The PDK used here is IHP SG13G2 with a modified .lib file: the timing, capacitance and power values were changed, while the .lef, .gds and wire RC files are unchanged. All results below are for the modified .lib, and differ from what the original PDK gives.

<file path="config.mk">
export PLATFORM = ihp-sg13g2
export DESIGN_NAME = mjolnir_drv_flat
export DESIGN_NICKNAME = d
export VERILOG_FILES = /design/src/rtl/mjolnir_drv_if.sv /design/src/rtl/mjolnir_drv.sv /design/src/flat_wrapper.sv
export SDC_FILE = /design/constraint.sdc
export NUM_CORES = 1
export LEC_CHECK = 0
export BUFFER_PORTS_ARGS = -buffer_cell sg13g2_buf_2
export CAP_MARGIN = 40
export CORE_UTILIZATION = 35
export DETAILED_ROUTE_END_ITERATION = 7
export LIB_FILES = /design/modified/sg13g2_stdcell_typ_1p20V_25C.lib
export PLACE_DENSITY_LB_ADDON = 0.3
export SLEW_MARGIN = 20
export SYNTH_ARGS = -nofsm -noshare
export SYNTH_HDL_FRONTEND = slang
export SYNTH_SLANG_ARGS = --single-unit
</file>
<file path="constraint.sdc">
create_clock -name clk -period 9.2 [get_ports clk]
set_input_delay 0.92 -clock clk [delete_from_list [all_inputs] [get_ports clk]]
set_output_delay 0.92 -clock clk [all_outputs]
set_load 0.005 [all_outputs]
</file>
<file path="src/rtl/mjolnir_drv_if.sv">
// Operand/result bundle between the adder test driver and its environment.
// slave is the driver's view; master is the environment (adder + control) view.
interface mjolnir_drv_if #(
  parameter int k = 64
);
  logic          start;
  logic [k-1:0]  seed;
  logic [15:0]   count;
  logic [k-1:0]  s_in;
  logic          cout_in;
  logic [k-1:0]  a;
  logic [k-1:0]  b;
  logic          busy;
  logic          done;
  logic          pass;
  logic [15:0]   err_cnt;
  logic [15:0]   fail_idx;

  modport master (
    output start, seed, count, s_in, cout_in,
    input  a, b, busy, done, pass, err_cnt, fail_idx
  );

  modport slave (
    input  start, seed, count, s_in, cout_in,
    output a, b, busy, done, pass, err_cnt, fail_idx
  );
endinterface

</file>
<file path="src/rtl/mjolnir_drv.sv">
// Self-checking stimulus driver for a k-bit adder with LAT cycles of latency:
// launches count operand pairs, compares returned sums and reports the result.
module mjolnir_drv #(
  parameter int k   = 64,
  parameter int LAT = 1
) (
  input  logic         clk,
  input  logic         rst_n,
  mjolnir_drv_if.slave bus
);
  localparam logic [15:0] NO_FAIL = 16'hFFFF;

  typedef enum logic [1:0] {IDLE, RUN, DRAIN, DONE} state_t;

  state_t        state_q, state_d;
  logic [k-1:0]  a_q, a_d, b_q, b_d;
  logic [15:0]   cnt_q, cnt_d, idx_q, idx_d;
  logic [15:0]   err_cnt_q, err_cnt_d, fail_idx_q, fail_idx_d;
  logic          pass_q, pass_d;
  logic          launch, last_pair, chk_vld, chk_bad, last_chk;

  // Expected-result pipeline: stage 0 is loaded on the launch edge, stage LAT
  // lines up with the adder output sampled on the following edge.
  logic          pv_q [LAT+1];
  logic          pv_d [LAT+1];
  logic [k:0]    pe_q [LAT+1];
  logic [k:0]    pe_d [LAT+1];
  logic [15:0]   pi_q [LAT+1];
  logic [15:0]   pi_d [LAT+1];

  assign last_pair = (idx_q == cnt_q - 16'd1);
  assign chk_vld   = pv_q[LAT];
  assign chk_bad   = chk_vld && ({bus.cout_in, bus.s_in} != pe_q[LAT]);
  assign last_chk  = chk_vld && (pi_q[LAT] == cnt_q - 16'd1);

  always_ff @(posedge clk or negedge rst_n) begin
    if (!rst_n) state_q <= IDLE;
    else        state_q <= state_d;
  end

  always_comb begin
    state_d = state_q;
    case (state_q)
      IDLE:    if (bus.start) state_d = (bus.count == 16'd0) ? DONE : RUN;
      RUN:     if (last_pair) state_d = DRAIN;
      DRAIN:   if (last_chk)  state_d = DONE;
      DONE:    state_d = IDLE;
      default: state_d = IDLE;
    endcase
  end

  always_comb begin
    bus.busy = (state_q == RUN) || (state_q == DRAIN);
    bus.done = (state_q == DONE);
    // In DONE the final count is already in err_cnt_q; pass_q holds it afterwards.
    bus.pass = (state_q == DONE) ? (err_cnt_q == 16'd0) : pass_q;
  end

  assign bus.a        = a_q;
  assign bus.b        = b_q;
  assign bus.err_cnt  = err_cnt_q;
  assign bus.fail_idx = fail_idx_q;

  always_comb begin
    a_d        = a_q;
    b_d        = b_q;
    cnt_d      = cnt_q;
    idx_d      = idx_q;
    err_cnt_d  = err_cnt_q;
    fail_idx_d = fail_idx_q;
    pass_d     = pass_q;
    launch     = 1'b0;
    if (chk_bad) begin
      if (err_cnt_q != 16'hFFFF) err_cnt_d = err_cnt_q + 16'd1;
      if (fail_idx_q == NO_FAIL) fail_idx_d = pi_q[LAT];
    end
    case (state_q)
      IDLE: begin
        if (bus.start) begin
          cnt_d      = bus.count;
          idx_d      = 16'd0;
          err_cnt_d  = 16'd0;
          fail_idx_d = NO_FAIL;
          pass_d     = 1'b0;
          if (bus.count != 16'd0) begin
            a_d    = bus.seed;
            b_d    = ~bus.seed;
            launch = 1'b1;
          end
        end
      end
      RUN: begin
        if (!last_pair) begin
          a_d    = a_q + k'(1);
          b_d    = {b_q[k-2:0], b_q[k-1]};
          idx_d  = idx_q + 16'd1;
          launch = 1'b1;
        end
      end
      DONE:    pass_d = (err_cnt_q == 16'd0);
      default: ;
    endcase
  end

  always_comb begin
    pv_d[0] = launch;
    pe_d[0] = {1'b0, a_d} + {1'b0, b_d};
    pi_d[0] = idx_d;
    for (int j = 1; j <= LAT; j++) begin
      pv_d[j] = pv_q[j-1];
      pe_d[j] = pe_q[j-1];
      pi_d[j] = pi_q[j-1];
    end
  end

  always_ff @(posedge clk or negedge rst_n) begin
    if (!rst_n) begin
      a_q        <= '0;
      b_q        <= '0;
      cnt_q      <= '0;
      idx_q      <= '0;
      err_cnt_q  <= '0;
      fail_idx_q <= NO_FAIL;
      pass_q     <= 1'b0;
    end else begin
      a_q        <= a_d;
      b_q        <= b_d;
      cnt_q      <= cnt_d;
      idx_q      <= idx_d;
      err_cnt_q  <= err_cnt_d;
      fail_idx_q <= fail_idx_d;
      pass_q     <= pass_d;
    end
  end

  for (genvar gi = 0; gi <= LAT; gi++) begin : g_pipe
    always_ff @(posedge clk or negedge rst_n) begin
      if (!rst_n) begin
        pv_q[gi] <= 1'b0;
        pe_q[gi] <= '0;
        pi_q[gi] <= '0;
      end else begin
        pv_q[gi] <= pv_d[gi];
        pe_q[gi] <= pe_d[gi];
        pi_q[gi] <= pi_d[gi];
      end
    end
  end
endmodule
</file>
<file path="src/flat_wrapper.sv">
// flat-port wrapper written by rule: the top's interface ports become plain ports
module mjolnir_drv_flat 
#(
  parameter int k   = 64,
  parameter int LAT = 1
)
  (clk, rst_n, bus_start, bus_seed, bus_count, bus_s_in, bus_cout_in, bus_a, bus_b, bus_busy, bus_done, bus_pass, bus_err_cnt, bus_fail_idx);
  mjolnir_drv_if #(.k(k)) bus_i ();
  input  logic clk;
  input  logic rst_n;
  input wire logic [$bits(bus_i.start)-1:0] bus_start;
  input wire logic [$bits(bus_i.seed)-1:0] bus_seed;
  input wire logic [$bits(bus_i.count)-1:0] bus_count;
  input wire logic [$bits(bus_i.s_in)-1:0] bus_s_in;
  input wire logic [$bits(bus_i.cout_in)-1:0] bus_cout_in;
  output wire logic [$bits(bus_i.a)-1:0] bus_a;
  output wire logic [$bits(bus_i.b)-1:0] bus_b;
  output wire logic [$bits(bus_i.busy)-1:0] bus_busy;
  output wire logic [$bits(bus_i.done)-1:0] bus_done;
  output wire logic [$bits(bus_i.pass)-1:0] bus_pass;
  output wire logic [$bits(bus_i.err_cnt)-1:0] bus_err_cnt;
  output wire logic [$bits(bus_i.fail_idx)-1:0] bus_fail_idx;
  assign bus_i.start = bus_start;
  assign bus_i.seed = bus_seed;
  assign bus_i.count = bus_count;
  assign bus_i.s_in = bus_s_in;
  assign bus_i.cout_in = bus_cout_in;
  assign bus_a = bus_i.a;
  assign bus_b = bus_i.b;
  assign bus_busy = bus_i.busy;
  assign bus_done = bus_i.done;
  assign bus_pass = bus_i.pass;
  assign bus_err_cnt = bus_i.err_cnt;
  assign bus_fail_idx = bus_i.fail_idx;
  mjolnir_drv #(.k(k), .LAT(LAT)) u_core (.clk(clk), .rst_n(rst_n), .bus(bus_i));
endmodule
</file>
<file path="ihp-sg13g2_excerpts/config.mk">
# From ihp-sg13g2/config.mk (excerpt)
# A value set with ?= is a default, which the design's own settings replace.
export DONT_USE_CELLS += \
sg13g2_lgcp_1 \
sg13g2_sighold \
sg13g2_slgcp_1 \
sg13g2_dfrbp_2
export IO_PLACER_V ?= Metal2
export IO_PLACER_H ?= Metal3
export MIN_ROUTING_LAYER    ?= Metal2
export MAX_ROUTING_LAYER    ?= Metal5
</file>
<file path="ihp-sg13g2_excerpts/tech.lef">
# From ihp-sg13g2/lef/sg13g2_tech.lef (excerpt)
LAYER Metal2
  TYPE ROUTING ;
  DIRECTION VERTICAL ;
  PITCH 0.48 ;
  WIDTH 0.20 ;
END Metal2
LAYER Metal3
  TYPE ROUTING ;
  DIRECTION HORIZONTAL ;
  PITCH 0.42 ;
  WIDTH 0.20 ;
END Metal3
LAYER Metal4
  TYPE ROUTING ;
  DIRECTION VERTICAL ;
  PITCH 0.48 ;
  WIDTH 0.20 ;
END Metal4
LAYER Metal5
  TYPE ROUTING ;
  DIRECTION HORIZONTAL ;
  PITCH 0.42 ;
  WIDTH 0.20 ;
END Metal5
# From ihp-sg13g2/lef/sg13g2_stdcell.lef (excerpt)
SITE CoreSite
  CLASS CORE ;
  SIZE 0.48 BY 3.78 ;
END CoreSite
</file>
<file path="ihp-sg13g2_excerpts/setRC.tcl">
# From ihp-sg13g2/setRC.tcl (excerpt)
# kohm/um and pF/um, for estimates until the routed wires are extracted.
set_layer_rc -layer Metal2 -resistance 2.53519E-03 -capacitance 1.69121E-04
set_layer_rc -layer Metal3 -resistance 1.54329E-03 -capacitance 1.82832E-04
set_layer_rc -layer Metal4 -resistance 6.31424E-04 -capacitance 1.66454E-04
set_layer_rc -layer Metal5 -resistance 6.84051E-04 -capacitance 8.57431E-05
set_wire_rc -signal -resistance 2.07259E-03 -capacitance 1.73072E-04
set_wire_rc -clock -resistance 2.48603E-03 -capacitance 1.44812E-04
</file>
<file path="ihp-sg13g2_excerpts/modified/cells.lib">
/* modified .lib: these are not the original PDK's values */
/* An excerpt, not the whole library; the values are the modified ones that the flow read. It holds,
   for a selection of cell families, the type with the most instances after synthesis of the first
   run. It also covers part of the worst setup path after synthesis of the first run. Delay tables
   are given for some arcs of that path, cut to the rows and columns near its slews and loads. Where
   several tables fit an arc's edges, the slowest sets its delay; tables that set no delay on this
   path are left out. The other tables are samples, cut to their first index points. Everything else
   is left out. */
/* /design/modified/sg13g2_stdcell_typ_1p20V_25C.lib (modified) */
library (sg13g2_stdcell_typ_1p20V_25C) {
  delay_model : table_lookup;
  capacitive_load_unit (1,pf);
  leakage_power_unit : "1pW";
  time_unit : "1ns";
  voltage_unit : "1V";
  input_threshold_pct_fall : 50;
  input_threshold_pct_rise : 50;
  nom_voltage : 1.2;
  output_threshold_pct_fall : 50;
  output_threshold_pct_rise : 50;
  slew_lower_threshold_pct_fall : 20;
  slew_lower_threshold_pct_rise : 20;
  slew_upper_threshold_pct_fall : 80;
  slew_upper_threshold_pct_rise : 80;
  power_lut_template (POWER_7x7ds1) {
    variable_1 : input_transition_time;
    variable_2 : total_output_net_capacitance;
  }
  lu_table_template (TIMING_DELAY_7x7ds1) {
    variable_1 : input_net_transition;
    variable_2 : total_output_net_capacitance;
  }
  power_lut_template (passive_POWER_7x1ds1) {
    variable_1 : input_transition_time;
  }
  cell (sg13g2_a21oi_1) {
    area : 9.072;
    cell_leakage_power : 81.2787;
    pin (Y) {
      direction : "output";
      function : "!((A1*A2)+B1)";
      timing () {
        related_pin : "B1";
        timing_sense : negative_unate;
        timing_type : combinational;
        when : "(A1 * !A2)";
        cell_rise (TIMING_DELAY_7x7ds1) {
          index_1 ("0.0186, 0.0966");
          index_2 ("0.001, 0.0234");
          values ( \
            "0.0451368, 0.18144", \
            "0.0729037, 0.217381" \
          );
        }
      }
    }
    pin (A1) {
      direction : "input";
      capacitance : 0.00349615;
    }
    pin (A2) {
      direction : "input";
      capacitance : 0.00353741;
    }
    pin (B1) {
      direction : "input";
      capacitance : 0.00333882;
    }
  }
  cell (sg13g2_and2_1) {
    area : 9.072;
    cell_leakage_power : 81.1899;
    pin (X) {
      direction : "output";
      function : "(A*B)";
      timing () {
        related_pin : "A";
        timing_sense : positive_unate;
        timing_type : combinational;
        cell_rise (TIMING_DELAY_7x7ds1) {
          index_1 ("0.0186, 0.0966, 0.174");
          index_2 ("0.001, 0.0234, 0.039");
          values ( \
            "0.114695, 0.233692, 0.309298", \
            "0.170383, 0.291064, 0.366539", \
            "0.206927, 0.329037, 0.404903" \
          );
        }
      }
    }
    pin (A) {
      direction : "input";
      capacitance : 0.00259341;
    }
    pin (B) {
      direction : "input";
      capacitance : 0.00258684;
    }
  }
  cell (sg13g2_buf_1) {
    area : 7.2576;
    cell_leakage_power : 83.8409;
    pin (X) {
      direction : "output";
      function : "A";
    }
    pin (A) {
      direction : "input";
      capacitance : 0.00294241;
    }
  }
  cell (sg13g2_buf_2) {
    area : 9.072;
    pin (X) {
      direction : "output";
      function : "A";
      timing () {
        related_pin : "A";
        timing_sense : positive_unate;
        timing_type : combinational;
        cell_rise (TIMING_DELAY_7x7ds1) {
          index_1 ("0.0186, 0.0966, 0.174");
          index_2 ("0.001, 0.0468");
          values ( \
            "0.0527042, 0.11863", \
            "0.0878979, 0.15484", \
            "0.110669, 0.179003" \
          );
        }
      }
    }
    pin (A) {
      direction : "input";
      capacitance : 0.00340504;
    }
  }
  cell (sg13g2_dfrbpq_1) {
    area : 48.9888;
    cell_leakage_power : 311.415;
    pin (Q) {
      direction : "output";
      function : "IQ";
      timing () {
        related_pin : "CLK";
        timing_sense : non_unate;
        timing_type : rising_edge;
        cell_rise (TIMING_DELAY_7x7ds1) {
          index_1 ("0.0186, 0.0966, 0.174");
          index_2 ("0.001, 0.0234, 0.039");
          values ( \
            "0.146933, 0.208263, 0.24898", \
            "0.18225, 0.24412, 0.284946", \
            "0.206379, 0.268135, 0.308951" \
          );
        }
      }
    }
    pin (CLK) {
      direction : "input";
      capacitance : 0.0034898;
      internal_power () {
        rise_power (passive_POWER_7x1ds1) {
          index_1 ("0.0186, 0.0966");
          values ( \
            "0.00850604, 0.00820859" \
          );
        }
      }
    }
    pin (D) {
      direction : "input";
      capacitance : 0.00178872;
    }
    pin (RESET_B) {
      direction : "input";
      capacitance : 0.00640919;
    }
    ff (IQ,IQN) {
      clear : "RESET_B'";
      clocked_on : "CLK";
      next_state : "D";
    }
  }
  cell (sg13g2_inv_1) {
    area : 5.4432;
    cell_leakage_power : 47.2524;
    pin (Y) {
      direction : "output";
      function : "!(A)";
      timing () {
        related_pin : "A";
        timing_sense : negative_unate;
        timing_type : combinational;
        cell_rise (TIMING_DELAY_7x7ds1) {
          index_1 ("0.0186, 0.0966");
          index_2 ("0.001, 0.0234");
          values ( \
            "0.0207703, 0.0857459", \
            "0.0402317, 0.128653" \
          );
        }
      }
    }
    pin (A) {
      direction : "input";
      capacitance : 0.00272408;
    }
  }
  cell (sg13g2_mux2_1) {
    area : 18.144;
    cell_leakage_power : 263.583;
    pin (X) {
      direction : "output";
      function : "(!S*A0)+(S*A1)";
      timing () {
        related_pin : "A0";
        timing_sense : positive_unate;
        timing_type : combinational;
        cell_rise (TIMING_DELAY_7x7ds1) {
          index_1 ("0.0186, 0.0966, 0.174");
          index_2 ("0.001, 0.0234");
          values ( \
            "0.122087, 0.231219", \
            "0.176967, 0.286613", \
            "0.214313, 0.325339" \
          );
        }
      }
    }
    pin (A0) {
      direction : "input";
      capacitance : 0.00266933;
    }
    pin (A1) {
      direction : "input";
      capacitance : 0.00276923;
    }
    pin (S) {
      direction : "input";
      capacitance : 0.0048483;
    }
  }
  cell (sg13g2_nand2_1) {
    area : 7.2576;
    cell_leakage_power : 70.6837;
    pin (Y) {
      direction : "output";
      function : "!(A*B)";
    }
    pin (A) {
      direction : "input";
      capacitance : 0.00375171;
    }
    pin (B) {
      direction : "input";
      capacitance : 0.00387156;
    }
  }
  cell (sg13g2_nand3_1) {
    area : 9.072;
    pin (Y) {
      direction : "output";
      function : "!(A*B*C)";
      timing () {
        related_pin : "C";
        timing_sense : negative_unate;
        timing_type : combinational;
        cell_rise (TIMING_DELAY_7x7ds1) {
          index_1 ("0.0186, 0.0966");
          index_2 ("0.001, 0.0234, 0.039");
          values ( \
            "0.0508463, 0.155348, 0.225894", \
            "0.100041, 0.226139, 0.298153" \
          );
        }
      }
    }
    pin (A) {
      direction : "input";
      capacitance : 0.0037437;
    }
    pin (B) {
      direction : "input";
      capacitance : 0.00391234;
    }
    pin (C) {
      direction : "input";
      capacitance : 0.00387292;
    }
  }
  cell (sg13g2_nor2_1) {
    area : 7.2576;
    cell_leakage_power : 53.9003;
    pin (Y) {
      direction : "output";
      function : "!(A+B)";
    }
    pin (A) {
      direction : "input";
      capacitance : 0.00395288;
    }
    pin (B) {
      direction : "input";
      capacitance : 0.00379478;
    }
  }
  cell (sg13g2_nor4_1) {
    area : 10.8864;
    pin (Y) {
      direction : "output";
      function : "!(A+B+C+D)";
      timing () {
        related_pin : "A";
        timing_sense : negative_unate;
        timing_type : combinational;
        cell_rise (TIMING_DELAY_7x7ds1) {
          index_1 ("0.0186, 0.0966");
          index_2 ("0.001, 0.0234, 0.039");
          values ( \
            "0.162218, 0.535643, 0.792358", \
            "0.197625, 0.572142, 0.829507" \
          );
        }
      }
    }
    pin (A) {
      direction : "input";
      capacitance : 0.00388277;
    }
    pin (B) {
      direction : "input";
      capacitance : 0.0039039;
    }
    pin (C) {
      direction : "input";
      capacitance : 0.00386403;
    }
    pin (D) {
      direction : "input";
      capacitance : 0.00368237;
    }
  }
  cell (sg13g2_o21ai_1) {
    area : 9.072;
    cell_leakage_power : 74.7176;
    pin (Y) {
      direction : "output";
      function : "!((A1+A2)*B1)";
      timing () {
        related_pin : "A2";
        timing_sense : negative_unate;
        timing_type : combinational;
        cell_rise (TIMING_DELAY_7x7ds1) {
          index_1 ("0.0186, 0.0966, 0.174");
          index_2 ("0.001, 0.0234");
          values ( \
            "0.0619928, 0.229346", \
            "0.0931712, 0.267112", \
            "0.115055, 0.304003" \
          );
        }
      }
      internal_power () {
        related_pin : "B1";
        rise_power (POWER_7x7ds1) {
          index_1 ("0.0186, 0.0966");
          index_2 ("0.001, 0.0234, 0.039");
          values ( \
            "0.000949377, 0.00123727, 0.001233", \
            "0.000863401, 0.00110496, 0.00112681" \
          );
        }
      }
    }
    pin (A1) {
      direction : "input";
      capacitance : 0.00407958;
    }
    pin (A2) {
      direction : "input";
      capacitance : 0.00404213;
    }
    pin (B1) {
      direction : "input";
      capacitance : 0.00388365;
    }
  }
  cell (sg13g2_or2_1) {
    area : 9.072;
    cell_leakage_power : 136.725;
    pin (X) {
      direction : "output";
      function : "(A+B)";
    }
    pin (A) {
      direction : "input";
      capacitance : 0.00281437;
    }
    pin (B) {
      direction : "input";
      capacitance : 0.00261872;
    }
  }
  cell (sg13g2_or4_2) {
    area : 16.3296;
    pin (X) {
      direction : "output";
      function : "(A+B+C+D)";
      timing () {
        related_pin : "A";
        timing_sense : positive_unate;
        timing_type : combinational;
        cell_fall (TIMING_DELAY_7x7ds1) {
          index_1 ("0.0186, 0.0966");
          index_2 ("0.001, 0.0468");
          values ( \
            "0.243289, 0.353886", \
            "0.270776, 0.381173" \
          );
        }
      }
    }
    pin (A) {
      direction : "input";
      capacitance : 0.00292743;
    }
    pin (B) {
      direction : "input";
      capacitance : 0.00284445;
    }
    pin (C) {
      direction : "input";
      capacitance : 0.00280839;
    }
    pin (D) {
      direction : "input";
      capacitance : 0.00271099;
    }
  }
  cell (sg13g2_xnor2_1) {
    area : 14.5152;
    cell_leakage_power : 190.872;
    pin (Y) {
      direction : "output";
      function : "!(A^B)";
      timing () {
        related_pin : "A";
        timing_sense : positive_unate;
        timing_type : combinational;
        when : "B";
        cell_rise (TIMING_DELAY_7x7ds1) {
          index_1 ("0.0186, 0.0966, 0.174");
          index_2 ("0.001, 0.0234, 0.039");
          values ( \
            "0.11595, 0.224036, 0.292818", \
            "0.165217, 0.274868, 0.343989", \
            "0.198917, 0.310335, 0.379722" \
          );
        }
      }
      internal_power () {
        related_pin : "B";
        rise_power (POWER_7x7ds1) {
          index_1 ("0.0186, 0.0966");
          index_2 ("0.001, 0.0234");
          values ( \
            "0.00747738, 0.0074463", \
            "0.00716042, 0.00730861" \
          );
        }
      }
    }
    pin (A) {
      direction : "input";
      capacitance : 0.00607153;
    }
    pin (B) {
      direction : "input";
      capacitance : 0.00549537;
    }
  }
}
</file>
The following results are with the modified .lib, not the original.
# ---- Use of the excerpt's cells after synthesis of the first run
# cell n area_um2
set synth_cells_by_type {}
lappend synth_cells_by_type {dfrbpq_1 343 16803.2}
lappend synth_cells_by_type {o21ai_1 244 2213.6}
lappend synth_cells_by_type {buf_1 226 1640.2}
lappend synth_cells_by_type {nand2_1 214 1553.1}
lappend synth_cells_by_type {inv_1 193 1050.5}
lappend synth_cells_by_type {nor2_1 182 1320.9}
lappend synth_cells_by_type {a21oi_1 178 1614.8}
lappend synth_cells_by_type {xnor2_1 135 1959.6}
lappend synth_cells_by_type {nand3_1 83 753.0}
lappend synth_cells_by_type {and2_1 72 653.2}
lappend synth_cells_by_type {nor4_1 62 675.0}
lappend synth_cells_by_type {buf_2 35 317.5}
lappend synth_cells_by_type {or2_1 33 299.4}
lappend synth_cells_by_type {mux2_1 32 580.6}
lappend synth_cells_by_type {or4_2 2 32.7}
lappend synth_cells_by_type {{types not in the excerpt (27)} 725 9077.9}
lappend synth_cells_by_type {{all cells} 2759 40545.0}

# ---- Cell delays on the worst setup path before layout of the first run
# OpenSTA, ideal clock, no wires.
dict set report synth_launch {
  path_type {in2reg}
  port_arrival_ns 0.9200
}
# cell arc edges input_transition_ns load_cap_pF arc_delay_ns
set synth_arcs {}
lappend synth_arcs {nor4_1 {A -> Y} {fall -> rise} 0.0000 0.0067 0.2482}
lappend synth_arcs {nand4_1 {C -> Y} {rise -> fall} 0.2406 0.0147 0.4143}
lappend synth_arcs {nand2_1 {B -> Y} {fall -> rise} 0.3531 0.0030 0.1593}
lappend synth_arcs {buf_1 {A -> X} {rise -> rise} 0.1289 0.0337 0.1759}
lappend synth_arcs {buf_2 {A -> X} {rise -> rise} 0.1371 0.0346 0.1495}
lappend synth_arcs {buf_1 {A -> X} {rise -> rise} 0.0777 0.0362 0.1662}
lappend synth_arcs {buf_1 {A -> X} {rise -> rise} 0.1462 0.0360 0.1863}
lappend synth_arcs {a21oi_1 {A2 -> Y} {rise -> fall} 0.1457 0.0037 0.1000}
lappend synth_arcs {nand2_1 {B -> Y} {fall -> rise} 0.0578 0.0040 0.0796}
lappend synth_arcs {o21ai_1 {B1 -> Y} {rise -> fall} 0.0734 0.0033 0.0594}
lappend synth_arcs {a21oi_1 {B1 -> Y} {fall -> rise} 0.0573 0.0213 0.1861}
lappend synth_arcs {xnor2_1 {A -> Y} {rise -> fall} 0.2060 0.0165 0.2951}
lappend synth_arcs {{(+7 left out)} -- -- -- -- --}
lappend synth_arcs {a221oi_1 {B1 -> Y} {rise -> fall} 0.0398 0.0038 0.0679}
lappend synth_arcs {o21ai_1 {A2 -> Y} {fall -> rise} 0.0752 0.0125 0.1728}
lappend synth_arcs {a221oi_1 {B1 -> Y} {rise -> fall} 0.1713 0.0077 0.1357}
lappend synth_arcs {o21ai_1 {A1 -> Y} {fall -> rise} 0.1095 0.0112 0.1831}
lappend synth_arcs {a221oi_1 {B2 -> Y} {rise -> fall} 0.1594 0.0029 0.1083}
lappend synth_arcs {or4_2 {A -> X} {fall -> fall} 0.0733 0.0175 0.3023}
lappend synth_arcs {a21oi_2 {A2 -> Y} {fall -> rise} 0.0804 0.0042 0.0842}
lappend synth_arcs {o21ai_1 {A1 -> Y} {rise -> fall} 0.0496 0.0109 0.1066}
lappend synth_arcs {nand3_1 {C -> Y} {fall -> rise} 0.0896 0.0040 0.1122}
lappend synth_arcs {o21ai_1 {B1 -> Y} {rise -> fall} 0.0815 0.0070 0.0811}
lappend synth_arcs {a21oi_2 {A2 -> Y} {fall -> rise} 0.0660 0.0061 0.0848}
lappend synth_arcs {xnor2_1 {A -> Y} {rise -> rise} 0.0568 0.0018 0.1439}
dict set report synth_path_end {
  arrival_ns 5.9014
  t_required_ns 9.0663
  path_slack_ns 3.1649
}

The following results are with the modified .lib, not the original.
==> run metrics, run 1 <==
TritonCTS Buffers=52; syn_nets=2,907; minimum clock period=8.44 ns; Tcrit/Tclk final=0.917; DRC violation total after the first TritonRoute iteration=1,590; Routed WL=117,000 um; maximum number of pins on one net before global-route repair=9; R2R Setup Slk=0.76 ns; crit path max fanout=8; Worst R2R Path Depth=30; Power Total=6870 uW; syn_area_per_cell=14.7 um^2; dpl ws=1.02 ns; cell mode on critical path=o21ai_1; slowest cell delay on critical path=0.67 ns; drt pass-1 iters=5; TritonCTS clock tree=built; Yosys reg bits=343; CTS root buf=buf_16; switching pwr=3100 uW; # Post-CTS Setup Buffers=0; via count=20.9k; placed cell count=2,980; non-filler cells, final=3,039; port buffer count=310; Syn Std Cell Area=40,500 um^2; Gate power share=0.442; Netlist cell types=42; kind of end point of the critical path=flip-flop; n_taps=0; crit path kind=reg -> reg; Initial Util=0.355; P_int=3760 uW; Final HPWL DP=95,300 um; die area=141,000 um^2; antenna viol nets, final=0; switching part of the total=0.452; Slew HR=0.606; placed cell area=42,100 um^2; nets=3,182; # Max-Cap Violations=0; register area share after synthesis=0.414; Core ar.=114,000 um^2; Least-Margin Pin Slew=0.989 ns; WHS Endpoint=u_core.pe_q[57]; # hold bufs at CTS=0; Remaining Overflow, GRT=0; GRT Total Usage=0.105; clk sinks=343; vias in the first global route=20.6k; H-tree depth=3; WL/cell=38.4 um; post-route cell area=44,700 um^2; synthesized netlist cell count=2,759; R2R Path End=u_core.pe_d[62]; I/O pins=311; width of the die=375 um; final setup fails=0; endpoints failing hold=0; P&R area growth vs syn=10.1%; Std-Cell Rows=89; share of post-route cells with drive strength above 1=0.141; Reg power frac=0.400; initial antenna violation count=1; Worst-Skew Late Latency=0.30 ns; first-pass GRT wire length=167,000 um; IR drop worst, VDD=5090 uV; clk_skew=0.0185 ns; highest clock rate=119 MHz; Final WS setup=0.764 ns; residual DRC count=0; Synth warnings=1; LEAKAGE=3.22 uW; Max Slew Vio Count=0; crit start category=flip-flop; Main synth FF type=dfrbpq_1; setup tns final=0 ns; hold path depth=0; Worst EP arrival=8.58 ns; unrepaired setup endpoints after global routing=no; CP max stage cell=nand4_1; routability cong.=0.559; die height=375 um; pins over their fanout limit=0; HP Start=u_core.pe_d[57]; WP data required=9.34 ns; CTS Buffer Depth=3; post_cts resized=0; clock slew at reported path FFs=0.03 ns; Hold Path Class=reg -> reg; Via-to-Cell Ratio=6.88; PD cells=154 nW/um^2; status=completed; layout filler cell count=7,237; worst reg2reg path startpoint=u_core.cnt_q[1]; clock share of power=0.159
## metal layers
metal / vias to the layer above / part of all wire / wire, um / GRT usage
Metal4: 35 / 0.053 / 6240 / 0.00535
Metal2: 9829 / 0.46 / 53500 / 0.234
Metal5: - / 0.0048 / 565 / 0.000937
Metal3: 796 / 0.48 / 56500 / 0.183
Metal1: 10200 / - / - / -
## layout by cell type, fill, tap and decap left out, drive strengths merged
| cell type | n |
|---|---|
| and2 | 72 |
| nor2b | 35 |
| nand2b | 63 |
| o21ai | 244 |
| mux2 | 34 |
| nand4 | 71 |
| xor2 | 84 |
| inv | 201 |
| xnor2 | 135 |
| nor2 | 185 |
| nand3 | 83 |
| or4 | 21 |
| a221oi | 72 |
| nor4 | 72 |
| and4 | 17 |
| antennanp | 1 |
| and3 | 20 |
| a22oi | 85 |
| or3 | 13 |
| buf | 589 |
| nor3 | 83 |
| dfrbpq | 343 |
| a21oi | 188 |
| nand2 | 220 |
| or2 | 39 |
| a21o | 54 |
| nand3b | 15 |
## cell families (layout without fill, tap and decap cells)
logic type                Yosys count  count (layout)  synth area share
and+or+nand+nor                  1009            1009             0.229
AOI/OAI and AO/OA                 643             643             0.163
buffers and inverters             511             790            0.0994
DFF                               343             343             0.414
xor gates and xnor gates          219             219            0.0784
muxes                              34              34            0.0153
other                               0               1                 0
## worst max-delay path by stage
stage | start | cells past startpoint | endpoint | slack, ns
floorplan | bus_count[10] | 31 | u_core.pe_d[62] | 3.16
global placement | u_core.cnt_q[1] | 30 | u_core.pe_d[62] | 1.17
detailed placement | u_core.cnt_q[1] | 30 | u_core.pe_d[62] | 1.02
CTS | u_core.cnt_q[1] | 30 | u_core.pe_d[62] | 1.01
global route | u_core.cnt_q[1] | 30 | u_core.pe_d[63] | 0.30
finish | u_core.cnt_q[1] | 30 | u_core.pe_d[62] | 0.76
## stage by stage
stage | util | hold WS (ns)
global placement | 0.368 | 0.174
floorplan | - | 0.173
detailed placement | 0.368 | 0.174
global route | 0.391 | 0.131
finish | 0.391 | 0.173
CTS | 0.391 | 0.155
## registers in the layout, summed over array words and instances, names as in the netlist, 64 cells and up
name	flops
u_core.pe_q	65
u_core.bus.b	64
u_core.bus.a	64
u_core.pe_d	65
## layout make-up
type / count / area (um^2) / area share
multi-input combinational: 1905 / 19700 / 0.441
sequential: 343 / 16800 / 0.376
timing repair buffer: 531 / 4420 / 0.0990
clock buffer: 58 / 2590 / 0.0581
inverter: 201 / 1120 / 0.0250
antenna: 1 / 5.44 / 0.000122
## power by group through the flow
stage	Clock, uW	Combinational (uW)	Sequential [uW]
after floorplan	0	2190	2520
after global placement	0	3000	2750
after detailed placement	0	3000	2750
after CTS	1090	3030	2750
after global routing	1150	3360	2800
final	1090	3030	2740
## cells in the mapped netlist, types with 15 or more instances
cell type / count / area share
and3_1: 20 / 0.0063
a21oi_1: 178 / 0.040
dfrbpq_1: 343 / 0.41
inv_1: 193 / 0.026
nor3_1: 74 / 0.017
o21ai_1: 244 / 0.055
a21o_1: 53 / 0.017
nand4_1: 71 / 0.019
nand3_1: 83 / 0.019
a22oi_1: 85 / 0.023
nand3b_1: 15 / 0.0047
nor4_1: 62 / 0.017
buf_4: 29 / 0.010
buf_8: 17 / 0.0099
or2_1: 33 / 0.0074
xnor2_1: 135 / 0.048
and4_1: 16 / 0.0057
nor2_1: 182 / 0.033
xor2_1: 84 / 0.030
or4_1: 19 / 0.0068
nor2b_1: 35 / 0.0078
buf_2: 35 / 0.0078
mux2_1: 32 / 0.014
a221oi_1: 72 / 0.026
buf_1: 226 / 0.040
nand2_1: 214 / 0.038
and2_1: 72 / 0.016
nand2b_1: 63 / 0.014
## worst max-delay path: cells and delay by family (launching register included)
family          cells  cell delay (ns)
xor+xnor            2             0.59
compound gates     14             2.56
simple gates       11             4.32
flops               1             0.21
buf+inv             3             0.59
Note: power is estimated with default switching activity, not from simulation.
==> run 2, diff against run 1 <==
==> constraint.sdc (replaced) <==
create_clock -name clk -period 9.2 [get_ports clk]
set_input_delay 0.46 -clock clk [delete_from_list [all_inputs] [get_ports clk]]
set_output_delay 0.46 -clock clk [all_outputs]
set_load 0.005 [all_outputs]
The following results are with the modified .lib, not the original.
==> run metrics, run 2 (same netlist as run 1, synthesis figures left out) <==
Initial Util=0.355 (unchanged); P&R area growth vs syn=10.3%; nets=3,191 (+0.28%); die height=375 um (unchanged); Power Total=6890 uW (+0.30%); I/O pins=311 (unchanged); status=completed; Max Slew Vio Count=0 (unchanged); CP max stage cell=nand3b_1; crit start category=flip-flop; WP data required=9.34 ns (about the same); Hold Path Class=reg -> reg; Least-Margin Pin Slew=1.12 ns (+0.131 ns); Worst EP arrival=8.24 ns (-0.34 ns); routability cong.=0.559 (about the same); TritonCTS Buffers=52 (unchanged); Via-to-Cell Ratio=6.91 (+0.49%); Final HPWL DP=96,500 um (+1.3%); setup tns final=0 ns (unchanged); crit path max fanout=8 (unchanged); clock slew at reported path FFs=0.03 ns (about the same); via count=21.1k (+0.82%); clk_skew=0.0162 ns (-0.00233 ns); commonest non-fill, non-tap cell in the layout=dfrbpq_1; pins over their fanout limit=0 (unchanged); final setup fails=0 (unchanged); PD cells=154 nW/um^2 (+0.14%); Routed WL=118,000 um (+0.78%); drt pass-1 iters=5 (unchanged); Metal2 wire length=53,800 um (+0.60%); cell mode on critical path=o21ai_1; maximum number of pins on one net before global-route repair=9 (unchanged); clk sinks=343 (unchanged); endpoints failing hold=0 (unchanged); WL Metal3=57,200 um (+1.3%); GRT Total Usage=0.105 (+0.000364); # hold bufs at CTS=0 (unchanged); n_taps=0 (unchanged); residual DRC count=0 (unchanged); share of post-route cells with drive strength above 1=0.141 (about the same); CTS Buffer Depth=3 (unchanged); die area=141,000 um^2 (unchanged); Remaining Overflow, GRT=0 (unchanged); Core ar.=114,000 um^2 (unchanged); port buffer count=310 (unchanged); crit path kind=reg -> reg; IR drop worst, VDD=5340 uV (+4.8%); CTS root buf=buf_16; width of the die=375 um (unchanged); WL/cell=38.6 um (+0.45%); kind of end point of the critical path=flip-flop; Tcrit/Tclk final=0.880 (-0.0369); Slew HR=0.553 (-0.0523); H-tree depth=3 (unchanged); slowest cell delay on critical path=0.49 ns (-0.18 ns); first-pass GRT wire length=167,000 um (+0.43%); antenna viol nets, final=0 (unchanged); minimum clock period=8.10 ns (-0.340 ns); DRC violation total after the first TritonRoute iteration=1,682 (+5.8%); cell family with most CP delay=simple AND/OR/NAND/NOR gates; TritonCTS clock tree=built; Top Metal Used=Metal5; LEAKAGE=3.22 uW (-0.14%); Worst-Skew Late Latency=0.30 ns (about the same); Buf/Inv on CP=3 (unchanged); Std-Cell Rows=89 (unchanged); initial antenna violation count=2 (+1); # Post-CTS Setup Buffers=0 (unchanged); layout filler cell count=7,253 (+0.22%); # Max-Cap Violations=0 (unchanged); Metal4 WL=6110 um (-2.1%); highest clock rate=124 MHz (+4.2%); commonest non-fill, non-tap cells in the layout=dfrbpq_1 (343), buf_2 (314), o21ai_1 (244); post_cts resized=0 (unchanged); vias in the first global route=20.7k (+0.46%); unrepaired setup endpoints after global routing=no
==> run 2: layout make-up <==
class | count | area, um^2 | share of cell area
multi-input combinational | 1905 | 19700 | 0.441
sequential | 343 | 16800 | 0.376
timing repair buffer | 540 | 4490 | 0.100
inverter | 201 | 1120 | 0.0249
clock buffer | 58 | 2590 | 0.0580
antenna | 2 | 10.9 | 0.000243
==> run 2: power by group <==
part           internal, uW  total, uW  switching (uW)
Sequential             2310       2750             437
Clock                   524       1090             558
Combinational           930       3060            2130
==> run 2: path summary, 6_finish.rpt <==
| path | startpoint | end | slack [ns] | cells past startpoint |
|---|---|---|---|---|
| max in group asynchronous | rst_n | u_core.bus.b[12] | 6.61 | 10 |
| hold reg to reg | u_core.pe_d[3] | u_core.pe_q[3] | 0.18 | 0 |
| min in group asynchronous | rst_n | u_core.bus.b[61] | 0.39 | 1 |
| setup / recovery | u_core.cnt_q[4] | u_core.pe_d[62] | 1.10 | 30 |
| setup reg to reg | u_core.cnt_q[4] | u_core.pe_d[62] | 1.10 | 30 |
| hold / removal | u_core.pe_d[3] | u_core.pe_q[3] | 0.18 | 0 |
==> run 2: stage by stage <==
stage                     hold WS (ns)  area (um^2)  setup slack [ns]  cells   util
final                            0.178        44700              1.10   3049  0.391
after global routing             0.162        44700             0.405   3047  0.391
after CTS                        0.158        44700              1.19   3047  0.391
after detailed placement         0.174        42100              1.25   2989  0.368
after global placement           0.174        42100              1.34   2989  0.368
after floorplan                  0.173        40500              3.33   2759      -
==> run 2: metal layers <==
layer   up-vias  GRT usage
Metal5        -    0.00103
Metal4       27    0.00538
Metal3      780      0.183
Metal2     9997      0.235
Metal1    10300          -
==> run 3, diff against run 2 <==
==> constraint.sdc (replaced) <==
create_clock -name clk -period 9.5 [get_ports clk]
set_input_delay 0.475 -clock clk [delete_from_list [all_inputs] [get_ports clk]]
set_output_delay 0.475 -clock clk [all_outputs]
set_load 0.005 [all_outputs]
The following results are with the modified .lib, not the original.
==> run metrics, run 3 (same netlist as run 1, synthesis figures left out) <==
port buffer count=310 (unchanged); die area=141,000 um^2 (unchanged); HP Start=u_core.pe_d[60]; Least-Margin Pin Slew=1.01 ns (-0.111 ns); IR drop worst, VDD=11,300 uV (+110%); post_cts resized=0 (unchanged); worst reg2reg path startpoint=u_core.cnt_q[3]; WL/cell=38.6 um (about the same); non-filler cells, final=3,035 (-0.46%); WL Metal3=56,600 um (-1.1%); # Max-Cap Violations=0 (unchanged); cell mode on critical path=o21ai_1; Worst-Skew Late Latency=0.30 ns (about the same); TritonCTS Buffers=52 (unchanged); Core Util, Final=0.390 (-0.000904); switching part of the total=0.453 (about the same); Core ar.=114,000 um^2 (unchanged); residual DRC count=0 (unchanged); Std-Cell Rows=89 (unchanged); width of the die=375 um (unchanged); I/O pins=311 (unchanged); Final HPWL DP=96,000 um (-0.53%); WP data required=9.64 ns (+0.30 ns); diode count=0 (-2); layout filler cell count=7,257 (+0.055%); Worst EP arrival=8.55 ns (+0.31 ns); crit path max fanout=8 (unchanged); Worst Hold Slack=0.178 ns (+0.000315 ns); minimum clock period=8.41 ns (+0.315 ns); LEAKAGE=3.22 uW (about the same); crit start category=flip-flop; clock slew at reported path FFs=0.02 ns (about the same); highest clock rate=119 MHz (-3.7%); # hold bufs at CTS=0 (unchanged); initial antenna violation count=1 (-1); status=completed; # Post-CTS Setup Buffers=0 (unchanged); endpoints failing hold=0 (unchanged); clock share of power=0.158 (about the same); Gate power share=0.443 (about the same); Reg power frac=0.399 (about the same); CTS root buf=buf_16; routability cong.=0.571 (+2.1%); maximum number of pins on one net before global-route repair=9 (unchanged); Reg area=16,800 um^2 (unchanged); commonest non-fill, non-tap cell in the layout=dfrbpq_1; first-pass GRT wire length=166,000 um (-0.52%); Tcrit/Tclk final=0.885 (+0.00541); H-tree depth=3 (unchanged); CP max stage cell=nand4_1; Via-to-Cell Ratio=6.91 (about the same); setup tns final=0 ns (unchanged); PD cells=149 nW/um^2 (-3.1%); share of post-route cells with drive strength above 1=0.140 (-0.000432); Metal4 WL=5750 um (-6.0%); commonest non-fill, non-tap cells in the layout=dfrbpq_1 (343), buf_2 (311), o21ai_1 (244); Slew HR=0.598 (+0.0443); Remaining Overflow, GRT=0 (unchanged); GRT Total Usage=0.105 (about the same); n_taps=0 (unchanged); Metal2 wire length=54,100 um (+0.47%); clk_skew=0.0172 ns (+0.000945 ns); antenna viol nets, final=0 (unchanged); P_int=3640 uW (-3.2%); unrepaired setup endpoints after global routing=no; slowest cell delay on critical path=0.73 ns (+0.24 ns); area taken by multi-input logic gates=19,700 um^2 (unchanged); final setup fails=0 (unchanged); via count=21.0k (-0.48%); Routed WL=117,000 um (-0.56%); clk sinks=343 (unchanged); TritonCTS clock tree=built; placed cell count=2,977 (-0.40%); pins over their fanout limit=0 (unchanged); drt pass-1 iters=7 (+2); Worst Setup SP=u_core.cnt_q[3]; nets=3,179 (-0.38%); kind of end point of the critical path=flip-flop; Hold Path Class=reg -> reg; Top Metal Used=Metal5; switching pwr=3020 uW (-3.4%); vias in the first global route=20.4k (-1.3%); crit path kind=reg -> reg; CTS Buffer Depth=3 (unchanged); Initial Util=0.355 (unchanged); Max Slew Vio Count=0 (unchanged); P&R area growth vs syn=10.0%; DRC violation total after the first TritonRoute iteration=1,572 (-6.5%); die height=375 um (unchanged)
-- run 3: changes by cell type in the layout (fill, tap and decap cells not counted) --
cell / change
antennanp: -2
buf_2: -3
buf_1: -9
-- run 3: path summary, 6_finish.rpt --
kind	slack, ns	end	cells after the start
worst max-delay path	1.09	u_core.pe_d[62]	29
worst min-delay path	0.18	u_core.pe_q[60]	0
worst max register to register	1.09	u_core.pe_d[62]	29
worst min register to register	0.18	u_core.pe_q[60]	0
max in group asynchronous	7.26	u_core.bus.b[10]	8
min in group asynchronous	0.39	u_core.bus.b[62]	1
-- run 3: layout make-up --
class	count	area share
inverter	201	0.0250
timing repair buffer	528	0.0985
multi-input combinational	1905	0.442
sequential	343	0.377
clock buffer	58	0.0581
-- run 3: metrics by stage --
stage | setup slack (ns) | total power (uW) | instance area (um^2)
global placement | 1.54 | 5590 | 42000
floorplan | 3.63 | 4560 | 40500
finish | 1.09 | 6660 | 44600
global route | 0.487 | 7080 | 44600
detailed placement | 1.33 | 5570 | 42000
CTS | 1.30 | 6650 | 44600
-- run 3: worst max-delay path, delay by kind of cell (launching register included) --
family,cells,cell delay [ns]
multiplexers,1,0.37
XOR/XNOR,2,0.59
flip-flops,1,0.17
AND/OR/NAND/NOR,11,4.30
buffers and inverters,2,0.41
AO/OA/AOI/OAI,13,2.43
-- run 3: power by group through the flow --
stage          Clock [uW]  Combinational, uW  Sequential (uW)
2_1_floorplan           0               2120             2440
4_1_cts              1060               2930             2660
6_report             1050               2950             2660
5_1_grt              1110               3260             2720
3_5_place_dp            0               2910             2670
3_3_place_gp            0               2920             2670
-- run 3: per-layer routing --
layer   vias up  GRT usage
Metal1    10200          -
Metal2     9902      0.235
Metal3      805      0.184
Metal4       24    0.00348
Metal5        -    0.00154
